This design was run with a modified .lib file in place of the original IHP SG13G2 PDK's. Gate delays, capacitances and power were changed (see the excerpt below), so these are not the results of the original IHP SG13G2. The PDK's .lef, .gds and wire RC files are unchanged.

<file path="config.mk">
export PLATFORM = ihp-sg13g2
export DESIGN_NAME = inta_sequencer
export DESIGN_NICKNAME = d
export VERILOG_FILES = /design/src/rtl/pic_pkg.sv /design/src/rtl/sync2.sv /design/src/rtl/inta_sequencer.sv
export SDC_FILE = /design/constraint.sdc
export NUM_CORES = 1
export LEC_CHECK = 0
export CAP_MARGIN = 20
export CORE_AREA = 20 20 83 86
export CTS_BUF_LIST = sg13g2_buf_8
export DETAILED_ROUTE_END_ITERATION = 10
export DIE_AREA = 0 0 103 106
export DONT_BUFFER_PORTS = 1
export LIB_FILES = /design/modified/sg13g2_stdcell_typ_1p20V_25C.lib
export SETUP_SLACK_MARGIN = 0.3
export SYNTH_ARGS = -nofsm -noshare
export SYNTH_HDL_FRONTEND = slang
export SYNTH_SLANG_ARGS = --single-unit
</file>
<file path="constraint.sdc">
create_clock -name clk -period 2.8 [get_ports clk]
set_input_delay 0.14 -clock clk [delete_from_list [all_inputs] [get_ports clk]]
set_output_delay 0.14 -clock clk [all_outputs]
set_load 0.005 [all_outputs]
</file>
<file path="src/rtl/pic_pkg.sv">
// -----------------------------------------------------------------------------
// pic_pkg
// Shared definitions for the INTA sequencer that talks to an 8259-style PIC:
//   - state_t       : FSM state encoding
//   - DEF_PULSE_W   : default INTA low time in clk cycles
//   - DEF_GAP_W     : default INTA high time between/after pulses in clk cycles
//   - DEF_TIMEOUT   : default HOLD watchdog limit in clk cycles
//   - load_of()     : converts a phase length into the down-counter reload value
// -----------------------------------------------------------------------------
package pic_pkg;

    localparam int DEF_PULSE_W = 2;
    localparam int DEF_GAP_W   = 2;
    localparam int DEF_TIMEOUT = 255;

    typedef enum logic [2:0] {
        ST_IDLE    = 3'd0,
        ST_P1_LOW  = 3'd1,
        ST_P1_GAP  = 3'd2,
        ST_P2_LOW  = 3'd3,
        ST_HOLD    = 3'd4,
        ST_RECOVER = 3'd5
    } state_t;

    // The phase counter counts down to zero, so an N-cycle phase loads N-1.
    function automatic logic [3:0] load_of(input int cycles);
        return 4'(cycles - 1);
    endfunction

endpackage

</file>
<file path="src/rtl/sync2.sv">
// -----------------------------------------------------------------------------
// sync2
// Two-flop synchronizer for a single asynchronous level.
// Ports:
//   clk  - destination clock
//   rst  - asynchronous active-high reset, clears both flops to 0
//   d    - asynchronous input level
//   q    - synchronized level (two clk edges of latency)
// -----------------------------------------------------------------------------
module sync2 (
    input  logic clk,
    input  logic rst,
    input  logic d,
    output logic q
);

    logic meta;

    // NOTE: non-blocking assignments make meta and q sample together at the
    // edge; blocking ones here would collapse the chain into a single flop.
    always_ff @(posedge clk or posedge rst) begin
        if (rst) begin
            meta <= 1'b0;
            q    <= 1'b0;
        end else begin
            meta <= d;
            q    <= meta;
        end
    end

endmodule

</file>
<file path="src/rtl/inta_sequencer.sv">
// -----------------------------------------------------------------------------
// inta_sequencer
// Issues the two-pulse INTA handshake to an 8259-style PIC when INT rises,
// captures the vector returned on the second pulse and hands it to the CPU
// with a valid/ready handshake.
//
// Parameters:
//   PULSE_W  - INTA low time in clk cycles (1..15)
//   GAP_W    - INTA high time between/after pulses in clk cycles (1..15)
//   TIMEOUT  - HOLD watchdog limit in clk cycles (1..255)
// Ports:
//   clk       - clock, all state changes on the rising edge
//   rst       - asynchronous active-high reset
//   int_in    - INT from the PIC, asynchronous to clk
//   data_in   - PIC data bus
//   inta_n    - INTA strobe to the PIC, active-low, registered
//   vec_valid - captured vector available
//   vec_data  - captured interrupt vector
//   vec_ready - CPU accepts the vector
//   busy      - high in every state except IDLE
//   err       - one-cycle pulse when the HOLD watchdog expires
//
// Build option:
//   INTA_SEQ_TIMEOUT_EN - when defined, a watchdog abandons an unaccepted
//                         vector after TIMEOUT cycles in HOLD and pulses err.
//                         When undefined, HOLD waits indefinitely and err is 0.
// -----------------------------------------------------------------------------
module inta_sequencer
    import pic_pkg::*;
#(
    parameter int PULSE_W = DEF_PULSE_W,
    parameter int GAP_W   = DEF_GAP_W,
    parameter int TIMEOUT = DEF_TIMEOUT
) (
    input  logic       clk,
    input  logic       rst,
    input  logic       int_in,
    input  logic [7:0] data_in,
    output logic       inta_n,
    output logic       vec_valid,
    output logic [7:0] vec_data,
    input  logic       vec_ready,
    output logic       busy,
    output logic       err
);

    if (PULSE_W < 1 || PULSE_W > 15) begin : g_pulse_w_check
        $error("PULSE_W must be in 1..15");
    end
    if (GAP_W < 1 || GAP_W > 15) begin : g_gap_w_check
        $error("GAP_W must be in 1..15");
    end
    if (TIMEOUT < 1 || TIMEOUT > 255) begin : g_timeout_check
        $error("TIMEOUT must be in 1..255");
    end

    localparam logic [3:0] PULSE_LD = load_of(PULSE_W);
    localparam logic [3:0] GAP_LD   = load_of(GAP_W);

    state_t     state;
    logic [3:0] cnt;
    logic       int_s;

`ifdef INTA_SEQ_TIMEOUT_EN
    localparam logic [7:0] WD_LAST = 8'(TIMEOUT - 1);
    logic [7:0] wd;
    logic       err_q;
`endif

    sync2 u_sync (
        .clk (clk),
        .rst (rst),
        .d   (int_in),
        .q   (int_s)
    );

    // inta_n is driven from the same flop stage as the state so the strobe is
    // glitch-free and the async reset releases it to 1 immediately.
    always_ff @(posedge clk or posedge rst) begin
        if (rst) begin
            state     <= ST_IDLE;
            cnt       <= '0;
            inta_n    <= 1'b1;
            vec_valid <= 1'b0;
            vec_data  <= 8'h00;
`ifdef INTA_SEQ_TIMEOUT_EN
            wd        <= '0;
            err_q     <= 1'b0;
`endif
        end else begin
`ifdef INTA_SEQ_TIMEOUT_EN
            err_q <= 1'b0;
`endif
            case (state)
                ST_IDLE: begin
                    if (int_s) begin
                        state  <= ST_P1_LOW;
                        cnt    <= PULSE_LD;
                        inta_n <= 1'b0;
                    end
                end
                // Once started, both pulses are always issued even if INT
                // drops, so the PIC can complete with its spurious vector.
                ST_P1_LOW: begin
                    if (cnt == 4'd0) begin
                        state  <= ST_P1_GAP;
                        cnt    <= GAP_LD;
                        inta_n <= 1'b1;
                    end else begin
                        cnt <= cnt - 4'd1;
                    end
                end
                ST_P1_GAP: begin
                    if (cnt == 4'd0) begin
                        state  <= ST_P2_LOW;
                        cnt    <= PULSE_LD;
                        inta_n <= 1'b0;
                    end else begin
                        cnt <= cnt - 4'd1;
                    end
                end
                ST_P2_LOW: begin
                    if (cnt == 4'd0) begin
                        // Last low cycle: the PIC is driving the vector now.
                        state     <= ST_HOLD;
                        cnt       <= '0;
                        inta_n    <= 1'b1;
                        vec_data  <= data_in;
                        vec_valid <= 1'b1;
`ifdef INTA_SEQ_TIMEOUT_EN
                        wd        <= '0;
`endif
                    end else begin
                        cnt <= cnt - 4'd1;
                    end
                end
                ST_HOLD: begin
                    if (vec_valid && vec_ready) begin
                        state     <= ST_RECOVER;
                        cnt       <= GAP_LD;
                        vec_valid <= 1'b0;
                    end
`ifdef INTA_SEQ_TIMEOUT_EN
                    else if (wd == WD_LAST) begin
                        state     <= ST_RECOVER;
                        cnt       <= GAP_LD;
                        vec_valid <= 1'b0;
                        err_q     <= 1'b1;
                    end else begin
                        wd <= wd + 8'd1;
                    end
`endif
                end
                ST_RECOVER: begin
                    if (cnt == 4'd0) begin
                        state <= ST_IDLE;
                    end else begin
                        cnt <= cnt - 4'd1;
                    end
                end
                default: begin
                    state  <= ST_IDLE;
                    cnt    <= '0;
                    inta_n <= 1'b1;
                end
            endcase
        end
    end

    assign busy = (state != ST_IDLE);

`ifdef INTA_SEQ_TIMEOUT_EN
    assign err = err_q;
`else
    assign err = 1'b0;
`endif

endmodule

</file>
<file path="ihp-sg13g2_excerpts/config.mk">
# Excerpt of ihp-sg13g2/config.mk
# A value set with ?= is a default, which the design's own settings replace.
export DONT_USE_CELLS += \
sg13g2_lgcp_1 \
sg13g2_sighold \
sg13g2_slgcp_1 \
sg13g2_dfrbp_2
export CORE_MARGIN ?= 17.5
export PLACE_DENSITY ?= 0.65
export MIN_ROUTING_LAYER    ?= Metal2
export MAX_ROUTING_LAYER    ?= Metal5
</file>
<file path="ihp-sg13g2_excerpts/tech.lef">
# Excerpt of ihp-sg13g2/lef/sg13g2_tech.lef
LAYER Metal1
  TYPE ROUTING ;
  DIRECTION HORIZONTAL ;
  PITCH 0.42 ;
  WIDTH 0.16 ;
END Metal1
LAYER Metal2
  TYPE ROUTING ;
  DIRECTION VERTICAL ;
  PITCH 0.48 ;
  WIDTH 0.20 ;
END Metal2
LAYER Metal3
  TYPE ROUTING ;
  DIRECTION HORIZONTAL ;
  PITCH 0.42 ;
  WIDTH 0.20 ;
END Metal3
LAYER Metal4
  TYPE ROUTING ;
  DIRECTION VERTICAL ;
  PITCH 0.48 ;
  WIDTH 0.20 ;
END Metal4
LAYER Metal5
  TYPE ROUTING ;
  DIRECTION HORIZONTAL ;
  PITCH 0.42 ;
  WIDTH 0.20 ;
END Metal5
# Excerpt of ihp-sg13g2/lef/sg13g2_stdcell.lef
SITE CoreSite
  CLASS CORE ;
  SIZE 0.48 BY 3.78 ;
END CoreSite
</file>
<file path="ihp-sg13g2_excerpts/setRC.tcl">
# Excerpt of ihp-sg13g2/setRC.tcl
# Resistance in kohm and capacitance in pF, per um of wire. Final timing uses extracted values instead.
set_layer_rc -layer Metal2 -resistance 2.53519E-03 -capacitance 1.69121E-04
set_layer_rc -layer Metal3 -resistance 1.54329E-03 -capacitance 1.82832E-04
set_layer_rc -layer Metal4 -resistance 6.31424E-04 -capacitance 1.66454E-04
set_layer_rc -layer Metal5 -resistance 6.84051E-04 -capacitance 8.57431E-05
set_wire_rc -signal -resistance 2.07259E-03 -capacitance 1.73072E-04
set_wire_rc -clock -resistance 2.48603E-03 -capacitance 1.44812E-04
</file>
<file path="ihp-sg13g2_excerpts/modified/cells.lib">
/* Modified .lib (not the original IHP SG13G2 values) */
/* An excerpt, not the whole library; the values are the modified ones that the flow read. Cells:
   for some kinds of gate, the type with the most total area after synthesis of run 1. It also
   covers part of the worst setup path after synthesis of run 1. Some of that path's arcs have their
   delay table, with only the index points near the path's slews and loads. Of an arc's conditions,
   only those that set its delay on the path are kept. Further tables are examples, with their first
   few index points only. Other cells, attributes and tables are omitted. */
/* /design/modified/sg13g2_stdcell_typ_1p20V_25C.lib (modified) */
library (sg13g2_stdcell_typ_1p20V_25C) {
  delay_model : table_lookup;
  capacitive_load_unit (1,pf);
  leakage_power_unit : "1pW";
  time_unit : "1ns";
  voltage_unit : "1V";
  nom_voltage : 1.2;
  power_lut_template (POWER_7x7ds1) {
    variable_1 : input_transition_time;
    variable_2 : total_output_net_capacitance;
  }
  lu_table_template (TIMING_DELAY_7x7ds1) {
    variable_1 : input_net_transition;
    variable_2 : total_output_net_capacitance;
  }
  power_lut_template (passive_POWER_7x1ds1) {
    variable_1 : input_transition_time;
  }
  cell (sg13g2_a221oi_1) {
    area : 14.5152;
    cell_leakage_power : 131.02;
    pin (Y) {
      direction : "output";
      function : "!((A1*A2)+(B1*B2)+C1)";
      timing () {
        related_pin : "A1";
        timing_sense : negative_unate;
        timing_type : combinational;
        cell_rise (TIMING_DELAY_7x7ds1) {
          index_1 ("0.0186, 0.0966");
          index_2 ("0.001, 0.0234");
          values ( \
            "0.162321, 0.467172", \
            "0.205408, 0.513456" \
          );
        }
      }
    }
    pin (A1) {
      direction : "input";
      capacitance : 0.00388618;
    }
    pin (A2) {
      direction : "input";
      capacitance : 0.00393324;
    }
    pin (B1) {
      direction : "input";
      capacitance : 0.00383113;
    }
    pin (B2) {
      direction : "input";
      capacitance : 0.00395697;
    }
    pin (C1) {
      direction : "input";
      capacitance : 0.00374123;
    }
  }
  cell (sg13g2_and3_1) {
    area : 12.7008;
    cell_leakage_power : 127.596;
    pin (X) {
      direction : "output";
      function : "(A*B*C)";
      timing () {
        related_pin : "A";
        timing_sense : positive_unate;
        timing_type : combinational;
        cell_rise (TIMING_DELAY_7x7ds1) {
          index_1 ("0.0186, 0.0966");
          index_2 ("0.001, 0.0234, 0.039");
          values ( \
            "0.131255, 0.241642, 0.305828", \
            "0.177682, 0.288814, 0.353421" \
          );
        }
      }
    }
    pin (A) {
      direction : "input";
      capacitance : 0.00342322;
    }
    pin (B) {
      direction : "input";
      capacitance : 0.00339445;
    }
    pin (C) {
      direction : "input";
      capacitance : 0.00340535;
    }
  }
  cell (sg13g2_buf_8) {
    area : 23.5872;
    cell_leakage_power : 602.64;
    pin (X) {
      direction : "output";
      function : "A";
      timing () {
        related_pin : "A";
        timing_sense : positive_unate;
        timing_type : combinational;
        cell_fall (TIMING_DELAY_7x7ds1) {
          index_1 ("0.0186, 0.0966");
          index_2 ("0.001, 0.1872");
          values ( \
            "0.0851051, 0.173588", \
            "0.135267, 0.225384" \
          );
        }
      }
    }
    pin (A) {
      direction : "input";
      capacitance : 0.0106216;
    }
  }
  cell (sg13g2_dfrbpq_1) {
    area : 48.9888;
    cell_leakage_power : 387.992;
    pin (Q) {
      direction : "output";
      function : "IQ";
      timing () {
        related_pin : "CLK";
        timing_sense : non_unate;
        timing_type : rising_edge;
        cell_fall (TIMING_DELAY_7x7ds1) {
          index_1 ("0.0186, 0.0966");
          index_2 ("0.0234, 0.039");
          values ( \
            "0.288583, 0.336349", \
            "0.340657, 0.388612" \
          );
        }
      }
    }
    pin (CLK) {
      direction : "input";
      capacitance : 0.00312974;
      internal_power () {
        rise_power (passive_POWER_7x1ds1) {
          index_1 ("0.0186, 0.0966");
          values ( \
            "0.0104945, 0.0101275" \
          );
        }
      }
    }
    pin (D) {
      direction : "input";
      capacitance : 0.00160417;
    }
    pin (RESET_B) {
      direction : "input";
      capacitance : 0.00574793;
    }
    ff (IQ,IQN) {
      clear : "RESET_B'";
      clocked_on : "CLK";
      next_state : "D";
    }
  }
  cell (sg13g2_inv_1) {
    area : 5.4432;
    cell_leakage_power : 46.6224;
    pin (Y) {
      direction : "output";
      function : "!(A)";
      timing () {
        related_pin : "A";
        timing_sense : negative_unate;
        timing_type : combinational;
        cell_rise (TIMING_DELAY_7x7ds1) {
          index_1 ("0.0186, 0.0966");
          index_2 ("0.001, 0.0234, 0.039");
          values ( \
            "0.0238551, 0.0984804, 0.148639", \
            "0.0462067, 0.14776, 0.199917" \
          );
        }
      }
    }
    pin (A) {
      direction : "input";
      capacitance : 0.0028101;
    }
  }
  cell (sg13g2_mux2_1) {
    area : 18.144;
    cell_leakage_power : 187.218;
    pin (X) {
      direction : "output";
      function : "(!S*A0)+(S*A1)";
      timing () {
        related_pin : "S";
        timing_sense : negative_unate;
        timing_type : combinational;
        when : "(A0 * !A1)";
        cell_rise (TIMING_DELAY_7x7ds1) {
          index_1 ("0.0186, 0.0966, 0.174");
          index_2 ("0.001, 0.0234");
          values ( \
            "0.109784, 0.175564", \
            "0.14142, 0.207299", \
            "0.161094, 0.226948" \
          );
        }
      }
      internal_power () {
        related_pin : "S";
        rise_power (POWER_7x7ds1) {
          index_1 ("0.0186, 0.0966");
          index_2 ("0.001, 0.0234, 0.039");
          values ( \
            "0.0103475, 0.0107814, 0.0108128", \
            "0.0102434, 0.0106553, 0.0107218" \
          );
        }
      }
    }
    pin (A0) {
      direction : "input";
      capacitance : 0.00272494;
    }
    pin (A1) {
      direction : "input";
      capacitance : 0.00282692;
    }
    pin (S) {
      direction : "input";
      capacitance : 0.0049493;
    }
  }
  cell (sg13g2_nand3_1) {
    area : 9.072;
    cell_leakage_power : 55.7983;
    pin (Y) {
      direction : "output";
      function : "!(A*B*C)";
      timing () {
        related_pin : "C";
        timing_sense : negative_unate;
        timing_type : combinational;
        cell_fall (TIMING_DELAY_7x7ds1) {
          index_1 ("0.0966, 0.174, 0.3294");
          index_2 ("0.001, 0.0234");
          values ( \
            "0.0688011, 0.185723", \
            "0.0829079, 0.207652", \
            "0.102297, 0.245206" \
          );
        }
      }
    }
    pin (A) {
      direction : "input";
      capacitance : 0.00305256;
    }
    pin (B) {
      direction : "input";
      capacitance : 0.00319006;
    }
    pin (C) {
      direction : "input";
      capacitance : 0.00315792;
    }
  }
  cell (sg13g2_nor2_1) {
    area : 7.2576;
    cell_leakage_power : 86.2404;
    pin (Y) {
      direction : "output";
      function : "!(A+B)";
      internal_power () {
        related_pin : "B";
        rise_power (POWER_7x7ds1) {
          index_1 ("0.0186, 0.0966");
          index_2 ("0.001, 0.0234");
          values ( \
            "0.00156733, 0.00186049", \
            "0.0015088, 0.00168276" \
          );
        }
      }
    }
    pin (A) {
      direction : "input";
      capacitance : 0.00349678;
    }
    pin (B) {
      direction : "input";
      capacitance : 0.00335692;
    }
  }
  cell (sg13g2_nor4_2) {
    area : 21.7728;
    pin (Y) {
      direction : "output";
      function : "!(A+B+C+D)";
      timing () {
        related_pin : "A";
        timing_sense : negative_unate;
        timing_type : combinational;
        cell_rise (TIMING_DELAY_7x7ds1) {
          index_1 ("0.0186, 0.0966, 0.174");
          index_2 ("0.001, 0.0468");
          values ( \
            "0.11454, 0.397697", \
            "0.14076, 0.424484", \
            "0.157913, 0.444604" \
          );
        }
      }
    }
    pin (A) {
      direction : "input";
      capacitance : 0.00662271;
    }
    pin (B) {
      direction : "input";
      capacitance : 0.00657473;
    }
    pin (C) {
      direction : "input";
      capacitance : 0.00652287;
    }
    pin (D) {
      direction : "input";
      capacitance : 0.00636407;
    }
  }
  cell (sg13g2_o21ai_1) {
    area : 9.072;
    cell_leakage_power : 93.7136;
    pin (Y) {
      direction : "output";
      function : "!((A1+A2)*B1)";
      timing () {
        related_pin : "A1";
        timing_sense : negative_unate;
        timing_type : combinational;
        cell_rise (TIMING_DELAY_7x7ds1) {
          index_1 ("0.0186, 0.0966");
          index_2 ("0.001, 0.0234, 0.039");
          values ( \
            "0.104941, 0.351094, 0.519645", \
            "0.149697, 0.40197, 0.570965" \
          );
        }
      }
    }
    pin (A1) {
      direction : "input";
      capacitance : 0.00343898;
    }
    pin (A2) {
      direction : "input";
      capacitance : 0.00340741;
    }
    pin (B1) {
      direction : "input";
      capacitance : 0.00327382;
    }
  }
  cell (sg13g2_or4_1) {
    area : 14.5152;
    cell_leakage_power : 100.528;
    pin (X) {
      direction : "output";
      function : "(A+B+C+D)";
      timing () {
        related_pin : "A";
        timing_sense : positive_unate;
        timing_type : combinational;
        cell_rise (TIMING_DELAY_7x7ds1) {
          index_1 ("0.0186, 0.0966");
          index_2 ("0.001, 0.0234");
          values ( \
            "0.087815, 0.178348", \
            "0.143819, 0.234153" \
          );
        }
      }
    }
    pin (A) {
      direction : "input";
      capacitance : 0.00320893;
    }
    pin (B) {
      direction : "input";
      capacitance : 0.00309647;
    }
    pin (C) {
      direction : "input";
      capacitance : 0.00305584;
    }
    pin (D) {
      direction : "input";
      capacitance : 0.00295404;
    }
  }
  cell (sg13g2_tielo) {
    area : 7.2576;
    cell_leakage_power : 34.1303;
    pin (L_LO) {
      direction : "output";
      function : "0";
    }
  }
  cell (sg13g2_xnor2_1) {
    area : 14.5152;
    cell_leakage_power : 116.86;
    pin (Y) {
      direction : "output";
      function : "!(A^B)";
      timing () {
        related_pin : "A";
        timing_sense : non_unate;
        timing_type : combinational;
        cell_rise (TIMING_DELAY_7x7ds1) {
          index_1 ("0.0186, 0.0966, 0.174");
          index_2 ("0.001, 0.0234, 0.039");
          values ( \
            "0.0495005, 0.169638, 0.251476", \
            "0.0745634, 0.198911, 0.28108", \
            "0.090133, 0.224194, 0.307073" \
          );
        }
      }
    }
    pin (A) {
      direction : "input";
      capacitance : 0.00764563;
    }
    pin (B) {
      direction : "input";
      capacitance : 0.0069201;
    }
  }
}
</file>
# results with the modified .lib
# Cells and area after synthesis of run 1, for the excerpt's cell types
[synth_cell_usage] cell_type="dfrbpq_1" count=19 area_um2=930.8
[synth_cell_usage] cell_type="mux2_1" count=8 area_um2=145.2
[synth_cell_usage] cell_type="nor2_1" count=9 area_um2=65.3
[synth_cell_usage] cell_type="o21ai_1" count=7 area_um2=63.5
[synth_cell_usage] cell_type="a221oi_1" count=3 area_um2=43.5
[synth_cell_usage] cell_type="inv_1" count=7 area_um2=38.1
[synth_cell_usage] cell_type="nand3_1" count=4 area_um2=36.3
[synth_cell_usage] cell_type="or4_1" count=2 area_um2=29.0
[synth_cell_usage] cell_type="buf_8" count=1 area_um2=23.6
[synth_cell_usage] cell_type="nor4_2" count=1 area_um2=21.8
[synth_cell_usage] cell_type="xnor2_1" count=1 area_um2=14.5
[synth_cell_usage] cell_type="and3_1" count=1 area_um2=12.7
[synth_cell_usage] cell_type="tielo" count=1 area_um2=7.3
[synth_cell_usage] cell_type="other types (13)" count=22 area_um2=208.6
[synth_cell_usage] cell_type="total" count=86 area_um2=1640.2

# Worst setup path after synthesis of run 1, arc by arc
# Ideal clock, no wire load.
[synth_path_start] path_kind="register to register" launch_clk_at_ns=0.0000
[synth_path_arcs] cell_type="dfrbpq_1" pins="CLK -> Q" edge_in_out="rise -> fall" in_slew_ns=0.0000 fanout=7 load_pF=0.0261 arc_delay_ns=0.2844
[synth_path_arcs] cell_type="nor4_2" pins="A -> Y" edge_in_out="fall -> rise" in_slew_ns=0.1196 fanout=8 load_pF=0.0297 arc_delay_ns=0.3244
[synth_path_arcs] cell_type="nand3_1" pins="C -> Y" edge_in_out="rise -> fall" in_slew_ns=0.3170 fanout=3 load_pF=0.0094 arc_delay_ns=0.1539
[synth_path_arcs] cell_type="nand2b_2" pins="A_N -> Y" edge_in_out="fall -> fall" in_slew_ns=0.1050 fanout=1 load_pF=0.0104 arc_delay_ns=0.1218
[synth_path_arcs] cell_type="buf_8" pins="A -> X" edge_in_out="fall -> fall" in_slew_ns=0.0475 fanout=9 load_pF=0.0422 arc_delay_ns=0.1234
[synth_path_arcs] cell_type="mux2_1" pins="S -> X" edge_in_out="fall -> rise" in_slew_ns=0.0434 fanout=1 load_pF=0.0016 arc_delay_ns=0.1216
[synth_path_end] t_arrival_ns=1.1294 t_required_ns=2.6373 slack_ns=1.5079

# results with the modified .lib
==> impl_metrics.json, run 1 <==
{
  "tritoncts": "done",
  "grt_pass1_vias": 660,
  "ys_types": 26,
  "p_int_mw": 0.732,
  "clkSinkCount": 19,
  "reg2reg_from": "cnt[0]",
  "peakVddDrop_mv": 3.08,
  "portBuffers": 0,
  "antenna_found_initial": 0,
  "rr_worst_depth": 5,
  "clockBufferDepth": 2,
  "hp-start": "data_in[5]",
  "synth_seq_cells": 19,
  "fp.dieH_um": 106,
  "pwr-share-comb_pct": 25.9,
  "maxSlewHeadroom_pct": 85.0,
  "seq_area_frac_synth_pct": 56.7,
  "nets": 108,
  "die-width_um": 103,
  "period_needed_ns": 1.61,
  "p_sw_mw": 0.285,
  "syn_nets": 98,
  "hp-class": "primary input to flip-flop",
  "critPathSlowestCell": "nor4_2",
  "grt_max_degree": 9,
  "grtUsageTotal_pct": 3.83,
  "critPathArrivalTime_ns": 1.65,
  "crit_type": "flip-flop to flip-flop",
  "status": "finished, final reports clean",
  "dr.pass1.iters": 4,
  "cp_max_fo": 8,
  "fin_skew_ns": 0.00216,
  "synth_area_um2": 1640,
  "cts.clk_slew.worst_paths_ns": 0.04,
  "yosysWarnings": 1,
  "dp.final_hpwl_mm": 2.08,
  "p_leak_nw": 84.7,
  "drt_wl_total_mm": 2.65,
  "core_area_um2": 3770,
  "num_rows": 16,
  "num_antenna_cells": 0,
  "worstMarginPinSlew_ns": 0.377,
  "syn_avg_cell_area_um2": 19.1,
  "start_util_pct": 43.5,
  "drt-initial-drc-count": 81,
  "seqPwrFrac_pct": 55.1,
  "fin_util_pct": 46.9,
  "numCtsBuffers": 5,
  "viasPerCell": 6.65,
  "cpPeakStageDelay_ns": 0.38,
  "maxCapViolCount": 0,
  "ff2ff_setup_slack_ns": 1.19,
  "rsz0062_at_grt": "false",
  "critPathRequiredTime_ns": 2.84,
  "gp_congestion": 0.503,
  "synthCells": 86,
  "grt_pass1_wl_mm": 4.36,
  "post_drt_wl_per_cell_um": 27.9,
  "power-per-cell-area_nw_per_um2": 574,
  "finalMaxSlewViolations": 0,
  "max_freq_ghz": 0.622,
  "h-tree-depth": 2,
  "taps": 0,
  "overflow": 0,
  "drv_fanout": 0,
  "routed-via-count": 632,
  "cts.repair.resized": 0,
  "setup_tns_ns": 0,
  "report.final.hold_viol_count": 0,
  "min_to": "vec_data[5]",
  "hold_depth": 1,
  "dieArea_um2": 10900,
  "clk_latency_ns": 0.20,
  "path_cells": "nor4_2 -> nand3_1 -> nand2b_2 -> buf_1 -> mux2_1",
  "p_sw_share_pct": 28.0,
  "drc": 0,
  "pwr-share-clk_pct": 19.1,
  "finalCritPeriodShare_pct": 57.4,
  "layout-drive-gt1-share_pct": 10.5,
  "root_buffer": "buf_8",
  "finalSetupViolations": 0,
  "ant_nets": 0,
  "ios": 24,
  "syn2layout_area_growth_pct": 7.96,
  "regToRegEndpoint": "vec_data[2]",
  "endpoint_kind": "flip-flop",
  "critPathLaunchType": "flip-flop"
}
[flip-flops by register name (all words and copies together) (netlist names)]
register / count
cnt: 4
inta_n: 1
state: 3
u_sync.meta: 1
u_sync.q: 1
vec_data: 8
vec_valid: 1
[power by group through the flow]
stage	logic (mW)	clock network (mW)	registers, mW
3_3_place_gp	0.257	0	0.567
2_1_floorplan	0.230	0	0.544
5_1_grt	0.298	0.209	0.573
3_5_place_dp	0.258	0	0.568
6_report	0.263	0.194	0.560
4_1_cts	0.263	0.198	0.564
[cell families after synthesis]
family	synth area share (%)
compound gates	9.40
mux	8.85
flops	56.7
buf+inv	5.53
simple gates	18.1
xor+xnor	0.885
other cells	0.442
[layout make-up]
class                   count  area (um^2)
tie cells                   1         7.26
multi-input cells          55          611
repair buffers              6         52.6
flip-flops and latches     19          931
clock inverters             1         5.44
fillers                   217         2000
clock buffers               5          118
inverters                   8         45.4
[cell usage in the layout, fill, tap and decap left out, drive strengths merged]
master | Yosys | layout
inv | 8 | 9
nand2b | 4 | 4
nor3 | 2 | 2
buf | 3 | 10
nand3 | 4 | 4
tielo | 1 | 1
a22oi | 1 | 1
dlygate4sd3 | 0 | 1
or4 | 2 | 2
xnor2 | 1 | 1
dfrbpq | 19 | 19
a21oi | 4 | 4
or2 | 1 | 1
nor2b | 1 | 1
nor2 | 9 | 9
nand2 | 4 | 4
a221oi | 3 | 3
and3 | 1 | 1
and2 | 1 | 1
or3 | 1 | 1
o21ai | 7 | 7
nor4 | 1 | 1
mux2 | 8 | 8
[repair_timing]
action,4_1_cts,5_1_grt
hold buffers,1,0
setup buffers,0,0
hold endpoints to repair,1,0
[synth_stat cells (all sizes together)]
master,count,area (um^2)
and3,1,12.7
nand2,4,29.0
nand3,4,36.3
o21ai,7,63.5
buf,3,45.4
a21oi,4,36.3
nor2b,1,9.07
mux2,8,145
nor3,2,18.1
nand2b,4,41.7
nor2,9,65.3
a221oi,3,43.5
nor4,1,21.8
or3,1,14.5
and2,1,9.07
dfrbpq,19,931
xnor2,1,14.5
inv,8,45.4
or2,1,10.9
a22oi,1,10.8
tielo,1,7.26
or4,2,29.0
[metal layers]
metal / up-vias / wire [um] / GRT usage (%)
Metal3: 12 / 1260 / 6.48
Metal5: - / 0 / 0
Metal4: 0 / 44 / 0
Metal1: 335 / - / -
Metal2: 285 / 1340 / 9.24
[worst max-delay path by stage]
stage          startpoint          end  slack, ns
6_report           cnt[0]  vec_data[2]       1.19
5_1_grt            cnt[0]  vec_data[2]       1.05
4_1_cts            cnt[0]  vec_data[2]       1.21
3_5_place_dp       cnt[0]  vec_data[1]       1.22
3_3_place_gp       cnt[0]  vec_data[0]       1.29
2_1_floorplan      cnt[0]  vec_data[0]       1.51
[through the flow]
| stage | instances | power (mW) | worst slack (ns) | instance area, um^2 | hold slack (ns) |
|---|---|---|---|---|---|
| 6_report | 95 | 1.02 | 1.19 | 1770 | 0.0720 |
| 5_1_grt | 95 | 1.08 | 1.05 | 1770 | 0.0641 |
| 4_1_cts | 95 | 1.03 | 1.21 | 1770 | 0.0646 |
| 3_5_place_dp | 88 | 0.826 | 1.22 | 1630 | 0.185 |
| 3_3_place_gp | 88 | 0.824 | 1.29 | 1630 | 0.185 |
| 2_1_floorplan | 86 | 0.774 | 1.51 | 1640 | 0.184 |
[critical path, delay by kind of cell (launching register included)]
family | cells | cell delay [ns]
AND/OR/NAND/NOR | 3 | 0.72
flip-flops | 1 | 0.33
buffers and inverters | 1 | 0.22
multiplexers | 1 | 0.17
Power figures use the tool's default switching activity.
==> run 2: changes to the inputs <==
--- a/config.mk
+++ b/config.mk
@@ -5,6 +5,7 @@
 export SDC_FILE = /design/constraint.sdc
 export NUM_CORES = 1
 export LEC_CHECK = 0
+export ABC_AREA = 1
 export CAP_MARGIN = 20
 export CORE_AREA = 20 20 83 86
 export CTS_BUF_LIST = sg13g2_buf_8
==> constraint.sdc (replaced) <==
create_clock -name clk -period 1.6 [get_ports clk]
set_input_delay 0.08 -clock clk [delete_from_list [all_inputs] [get_ports clk]]
set_output_delay 0.08 -clock clk [all_outputs]
set_load 0.005 [all_outputs]
# results with the modified .lib
==> run 2 against run 1 <==
Effect of this change:
- clock skew is 0.00071 ns higher
- synthesized cell count increased by 28%
- sequential share of layout area fell by 3.3 points
- combinational power up 120%
- synthesized area increased by 5.1%
- highest routed layer unchanged
- critical endpoint is now vec_data[6]
- cell area increased by 7.0%
- hold slack got worse by 0.059 ns
- power grew 85%
==> impl_metrics.json, run 2 <==
{
  "status": "finished, final reports clean",
  "yosysWarnings": 1,
  "yosys-top-cells-count": "nand2_1 (37), dfrbpq_1 (19), inv_1 (14)",
  "layout-drive-gt1-share_pct": 11.7,
  "root_buffer": "buf_8",
  "overflow": 0,
  "critPathLaunchType": "flip-flop",
  "dr.pass1.iters": 4,
  "wl_metal3_mm": 1.30,
  "yosysMostFrequentCell": "nand2_1",
  "finalMaxSlewViolations": 0,
  "dp.final_hpwl_mm": 2.13,
  "clkSinkCount": 19,
  "cts_setup_buffers": 0,
  "route.metal4.wl_um": 26,
  "grt_pass1_wl_mm": 4.46,
  "cp_max_fo": 8,
  "layout_common_cells": "nand2_1 (37), dfrbpq_1 (18), inv_1 (15)",
  "final_common_cell": "nand2_1",
  "antenna_found_initial": 0,
  "num_antenna_cells": 0,
  "place_inst": 113,
  "largest-register": "vec_data",
  "routed-via-count": 643,
  "start_util_pct": 45.7,
  "hp-class": "primary input to flip-flop",
  "num_rows": 16,
  "biggestRegsByFlops": "vec_data: 8 flops, cnt: 4 flops, state: 3 flops",
  "finalCritPeriodShare_pct": 74.8,
  "clk_latency_ns": 0.20,
  "h-tree-depth": 2,
  "maxSlewHeadroom_pct": 87.6,
  "clockBufferDepth": 2,
  "drt-initial-drc-count": 16,
  "rsz0062_at_grt": "false",
  "setup_slack_ns": 0.403,
  "drc": 0,
  "fp.dieH_um": 106,
  "yosys-top-cells-area": "dfrbpq_1 (54%), nand2_1 (16%), mux2_1 (8.4%), inv_1 (4.4%), nand3_1 (4.2%)",
  "syn_avg_cell_area_um2": 15.7,
  "drv_fanout": 0,
  "worstMarginPinSlew_ns": 0.312,
  "numCtsBuffers": 5,
  "report.final.hold_viol_count": 0,
  "gp_congestion": 0.545,
  "ys_types": 18,
  "holdWs_ns": 0.0129,
  "maxCapViolCount": 0,
  "synth_area_um2": 1720,
  "post_drt_wl_per_cell_um": 21.8,
  "taps": 0,
  "peakVddDrop_mv": 7.30,
  "period_needed_ns": 1.20,
  "viasPerCell": 5.36,
  "grt_pass1_vias": 691,
  "seq_area_frac_synth_pct": 54.0,
  "drt-metal2-wl_mm": 1.29,
  "portBuffers": 0,
  "power-per-cell-area_nw_per_um2": 995,
  "drt_wl_total_mm": 2.62,
  "grt_max_degree": 9,
  "largest_reg_flops": 8,
  "synthCells": 110,
  "endpoint_kind": "flip-flop",
  "dieArea_um2": 10900,
  "p_leak_nw": 79.2,
  "synth_area_leader_cell": "dfrbpq_1",
  "final_cell_count_no_fill": 120,
  "ys.flop_type": "dfrbpq_1",
  "placed_area_um2": 1750,
  "die-width_um": 103,
  "synth_seq_cells": 19,
  "grtUsageTotal_pct": 3.86,
  "max_freq_ghz": 0.836,
  "fin_util_pct": 50.2,
  "critPathRequiredTime_ns": 1.64,
  "setup_tns_ns": 0,
  "critPathArrivalTime_ns": 1.24,
  "stdcell_area_um2": 1890,
  "synth_top_cell_area_share_pct": 54.0,
  "core_area_um2": 3770,
  "power.total_mw": 1.88,
  "syn2layout_area_growth_pct": 9.89,
  "nets": 133,
  "ant_nets": 0,
  "cts.clk_slew.worst_paths_ns": 0.03,
  "tritoncts": "done",
  "ios": 24,
  "fin_skew_ns": 0.00287,
  "crit_type": "flip-flop to flip-flop",
  "finalSetupViolations": 0,
  "syn_nets": 122,
  "dp_slack_ns": 0.335
}
==> run 2: cell types whose count changed in the layout (fill, tap and decap cells not counted), moves of 3 or more <==
cell	previous run	this run
a21oi_1	4	1
a221oi_1	3	0
buf_1	5	2
inv_1	8	15
nand2_1	4	37
nand3_1	4	8
nor2_1	9	5
nor2_2	0	3
o21ai_1	7	0
==> run 2: cell type report <==
class / instances / area [um^2]
clock inverter: 1 / 5.44
timing repair buffer: 5 / 49.0
fill: 225 / 1880
multi-input combinational: 74 / 699
tie: 1 / 7.26
sequential: 19 / 933
clock buffer: 5 / 118
inverter: 15 / 83.5
==> run 2: worst max-delay path, stage by stage (launching register included) <==
cell and delay, ns:
dfrbpq_1 0.29, nor2_2 0.11, nand3_1 0.17, inv_2 0.08, nand2_2 0.05, buf_2 0.18, mux2_1 0.15
==> run 2: path summary, 6_finish.rpt <==
check | startpoint | end | slack, ns | cells past startpoint
hold reg to reg | u_sync.meta | u_sync.q | 0.29 | 0
hold / removal | data_in[2] | vec_data[2] | 0.01 | 1
setup reg to reg | cnt[0] | vec_data[6] | 0.40 | 6
min in group asynchronous | rst | vec_data[2] | 0.21 | 1
setup / recovery | cnt[0] | vec_data[6] | 0.40 | 6
max in group asynchronous | rst | vec_data[7] | 0.95 | 2
==> run 2: timing repair <==
action | 4_1_cts | 5_1_grt
hold endpoints to repair | 1 | 0
gates resized for setup | 0 | 4
endpoints found under the setup margin | 0 | 13
hold buffers | 1 | 0
==> run 2: cells by family after synthesis <==
family                    count (synthesis)  share of synthesized area, %
other                                     1                         0.421
buffers and inverters                    16                          5.26
muxes                                     8                          8.42
xor gates and xnor gates                  2                          1.68
DFF                                      19                          54.0
and+or+nand+nor                          62                          28.9
AOI/OAI and AO/OA                         2                          1.26
==> run 2: where the power goes <==
part	internal, mW	total, mW	switching, mW
clock	0.204	0.336	0.132
combinational	0.258	0.572	0.314
sequential	0.870	0.977	0.107
total	1.33	1.88	0.553
==> run 2: per-layer routing <==
metal / track usage (%) / part of all wire (%) / vias up
Metal5: 0 / 0 / -
Metal4: 0 / 0.99 / 0
Metal3: 6.62 / 50 / 6
Metal2: 9.20 / 49 / 263
Metal1: - / - / 374
==> run 3: changes to the inputs <==
--- a/config.mk
+++ b/config.mk
@@ -5,7 +5,7 @@
 export SDC_FILE = /design/constraint.sdc
 export NUM_CORES = 1
 export LEC_CHECK = 0
-export ABC_AREA = 1
+export ABC_AREA = 0
 export CAP_MARGIN = 20
 export CORE_AREA = 20 20 83 86
 export CTS_BUF_LIST = sg13g2_buf_8
==> constraint.sdc (replaced) <==
create_clock -name clk -period 1.1 [get_ports clk]
set_input_delay 0.055 -clock clk [delete_from_list [all_inputs] [get_ports clk]]
set_output_delay 0.055 -clock clk [all_outputs]
set_load 0.005 [all_outputs]
# results with the modified .lib
==> run 3 against run 2 <==
Effect of this change:
- the run now ends with setup timing unresolved
- setup slack worse by 0.62 ns
- sequential share of layout area down 6.5 points
- clock-buffer cell count unchanged
- power up 55%
- critical path depth unchanged
- maximum frequency down 9.4%
- largest power group unchanged
==> impl_metrics.json, run 3 (same netlist as run 1, synthesis figures left out) <==
{
  "ant_nets": 0,
  "peakVddDrop_mv": 10.9,
  "final_common_cell": "buf_1",
  "post_drt_wl_per_cell_um": 23.4,
  "violations": "setup timing",
  "start_util_pct": 43.5,
  "layout_common_cells": "buf_1 (23), dfrbpq_1 (12), inv_1 (10)",
  "cts.clk_slew.worst_paths_ns": 0.04,
  "cp_max_fo": 7,
  "clkSinkCount": 19,
  "pwr-share-clk_pct": 17.2,
  "endpoint_kind": "flip-flop",
  "ios": 24,
  "dp.final_hpwl_mm": 2.33,
  "critPathLaunchType": "flip-flop",
  "pwr-share-comb_pct": 34.2,
  "critPathArrivalTime_ns": 1.36,
  "dp_slack_ns": -0.216,
  "status": "complete, but fails checks",
  "critPathRequiredTime_ns": 1.14,
  "finalMaxSlewViolations": 0,
  "num_rows": 16,
  "routed-via-count": 760,
  "nets": 144,
  "overflow": 0,
  "worstMarginPinSlew_ns": 0.207,
  "h-tree-depth": 2,
  "setup_slack_ns": -0.220,
  "grtUsageTotal_pct": 4.15,
  "drc": 0,
  "power-per-cell-area_nw_per_um2": 1320,
  "final_cell_count_no_fill": 133,
  "finalCritPeriodShare_pct": 120,
  "fp.dieH_um": 106,
  "holdWs_ns": 0.150,
  "syn2layout_area_growth_pct": 34.7,
  "drt-initial-drc-count": 39,
  "grt_max_degree": 9,
  "num_antenna_cells": 0,
  "p_int_mw": 2.07,
  "gp_congestion": 0.480,
  "portBuffers": 0,
  "fin_util_pct": 58.6,
  "dr.pass1.iters": 4,
  "die-width_um": 103,
  "tritoncts": "done",
  "viasPerCell": 5.71,
  "report.final.hold_viol_count": 0,
  "crit_type": "flip-flop to flip-flop",
  "maxSlewHeadroom_pct": 91.8,
  "finalSetupViolations": 16,
  "drv_fanout": 0,
  "biggestRegsByFlops": "vec_data: 8 flops, cnt: 4 flops, state: 3 flops",
  "taps": 0,
  "core_area_um2": 3770,
  "drt_wl_total_mm": 3.11,
  "max_freq_ghz": 0.757,
  "hp-class": "primary input to flip-flop",
  "period_needed_ns": 1.32,
  "largest-register": "vec_data",
  "p_leak_nw": 75.5,
  "numCtsBuffers": 5,
  "grt_pass1_wl_mm": 4.80,
  "clk_latency_ns": 0.21,
  "p_sw_share_pct": 29.2,
  "fin_skew_ns": 0.00406,
  "maxCapViolCount": 0,
  "seqPwrFrac_pct": 48.6,
  "layout-drive-gt1-share_pct": 24.8,
  "antenna_found_initial": 0,
  "p_sw_mw": 0.855,
  "power.total_mw": 2.93,
  "fillCellCount": 189,
  "largest_reg_flops": 8,
  "root_buffer": "buf_8",
  "dieArea_um2": 10900,
  "place_inst": 106,
  "clockBufferDepth": 2,
  "grt_pass1_vias": 792,
  "rsz0062_at_grt": "true"
}
## run 3: cell count changes in the layout (fill, tap and decap cells not counted), sizes merged, moves of 2 or more
| cell | change |
|---|---|
| a221oi | +3 |
| o21ai | +7 |
| dlygate4sd3 | +8 |
| inv | -5 |
| buf | +29 |
| nor3 | +2 |
| a21oi | +3 |
| nand2 | -35 |
| nand3 | -4 |
| or4 | +2 |
| nand3b | -2 |
## run 3: final timing paths
check	start	to	slack (ns)	depth (start not counted)
min in group asynchronous	rst	cnt[0]	0.18	1
max in group asynchronous	rst	vec_data[2]	0.62	2
max	cnt[2]	vec_data[4]	-0.22	6
min reg2reg	u_sync.meta	u_sync.q	0.28	0
min	vec_ready	vec_valid	0.15	3
max reg2reg	cnt[2]	vec_data[4]	-0.22	6
## run 3: through the flow
step	instance area (um^2)	TNS [ns]
final	2210	-2.62
after global routing	2210	-3.97
after CTS	2150	-1.88
after detailed placement	1790	-2.67
after global placement	1790	-1.95
after floorplan	1650	-1.37
## run 3: per-layer routing
metal | global-route usage (%) | wire length [um] | vias to the layer above
Metal5 | 0 | 0 | -
Metal3 | 6.39 | 1280 | 18
Metal2 | 10.9 | 1740 | 338
Metal4 | 0 | 100 | 0
Metal1 | - | - | 404
## run 3: critical path: stages (launching register included)
cell and delay, ns:
dfrbpq_2 0.26, nor4_2 0.19, buf_2 0.21, nand3_1 0.10, nand2b_2 0.13, buf_4 0.14, mux2_1 0.13
## run 3: final cells by class
class / instances / area, um^2 / area share (%)
Timing Repair Buffer: 42 / 439 / 19.9
Clock buffer: 5 / 118 / 5.34
Inverter: 8 / 45.4 / 2.05
Tie cell: 1 / 7.26 / 0.328
Multi-Input combinational cell: 55 / 640 / 29.0
Sequential cell: 19 / 943 / 42.7
Clock inverter: 3 / 16.3 / 0.739
## run 3: repair_timing
action,4_1_cts,5_1_grt
endpoints found under the hold margin,9,0
setup endpoints to repair,18,18
gates cloned,0,0
setup buffers,7,3
pin swaps,8,6
hold buffers,9,0
resized for setup,8,8
## run 3: power groups by stage
stage	clock [mW]	combinational [mW]	sequential (mW)
2_1_floorplan	0	0.586	1.39
3_3_place_gp	0	0.781	1.43
3_5_place_dp	0	0.811	1.43
4_1_cts	0.513	0.916	1.43
5_1_grt	0.543	1.11	1.45
6_report	0.504	1.00	1.42
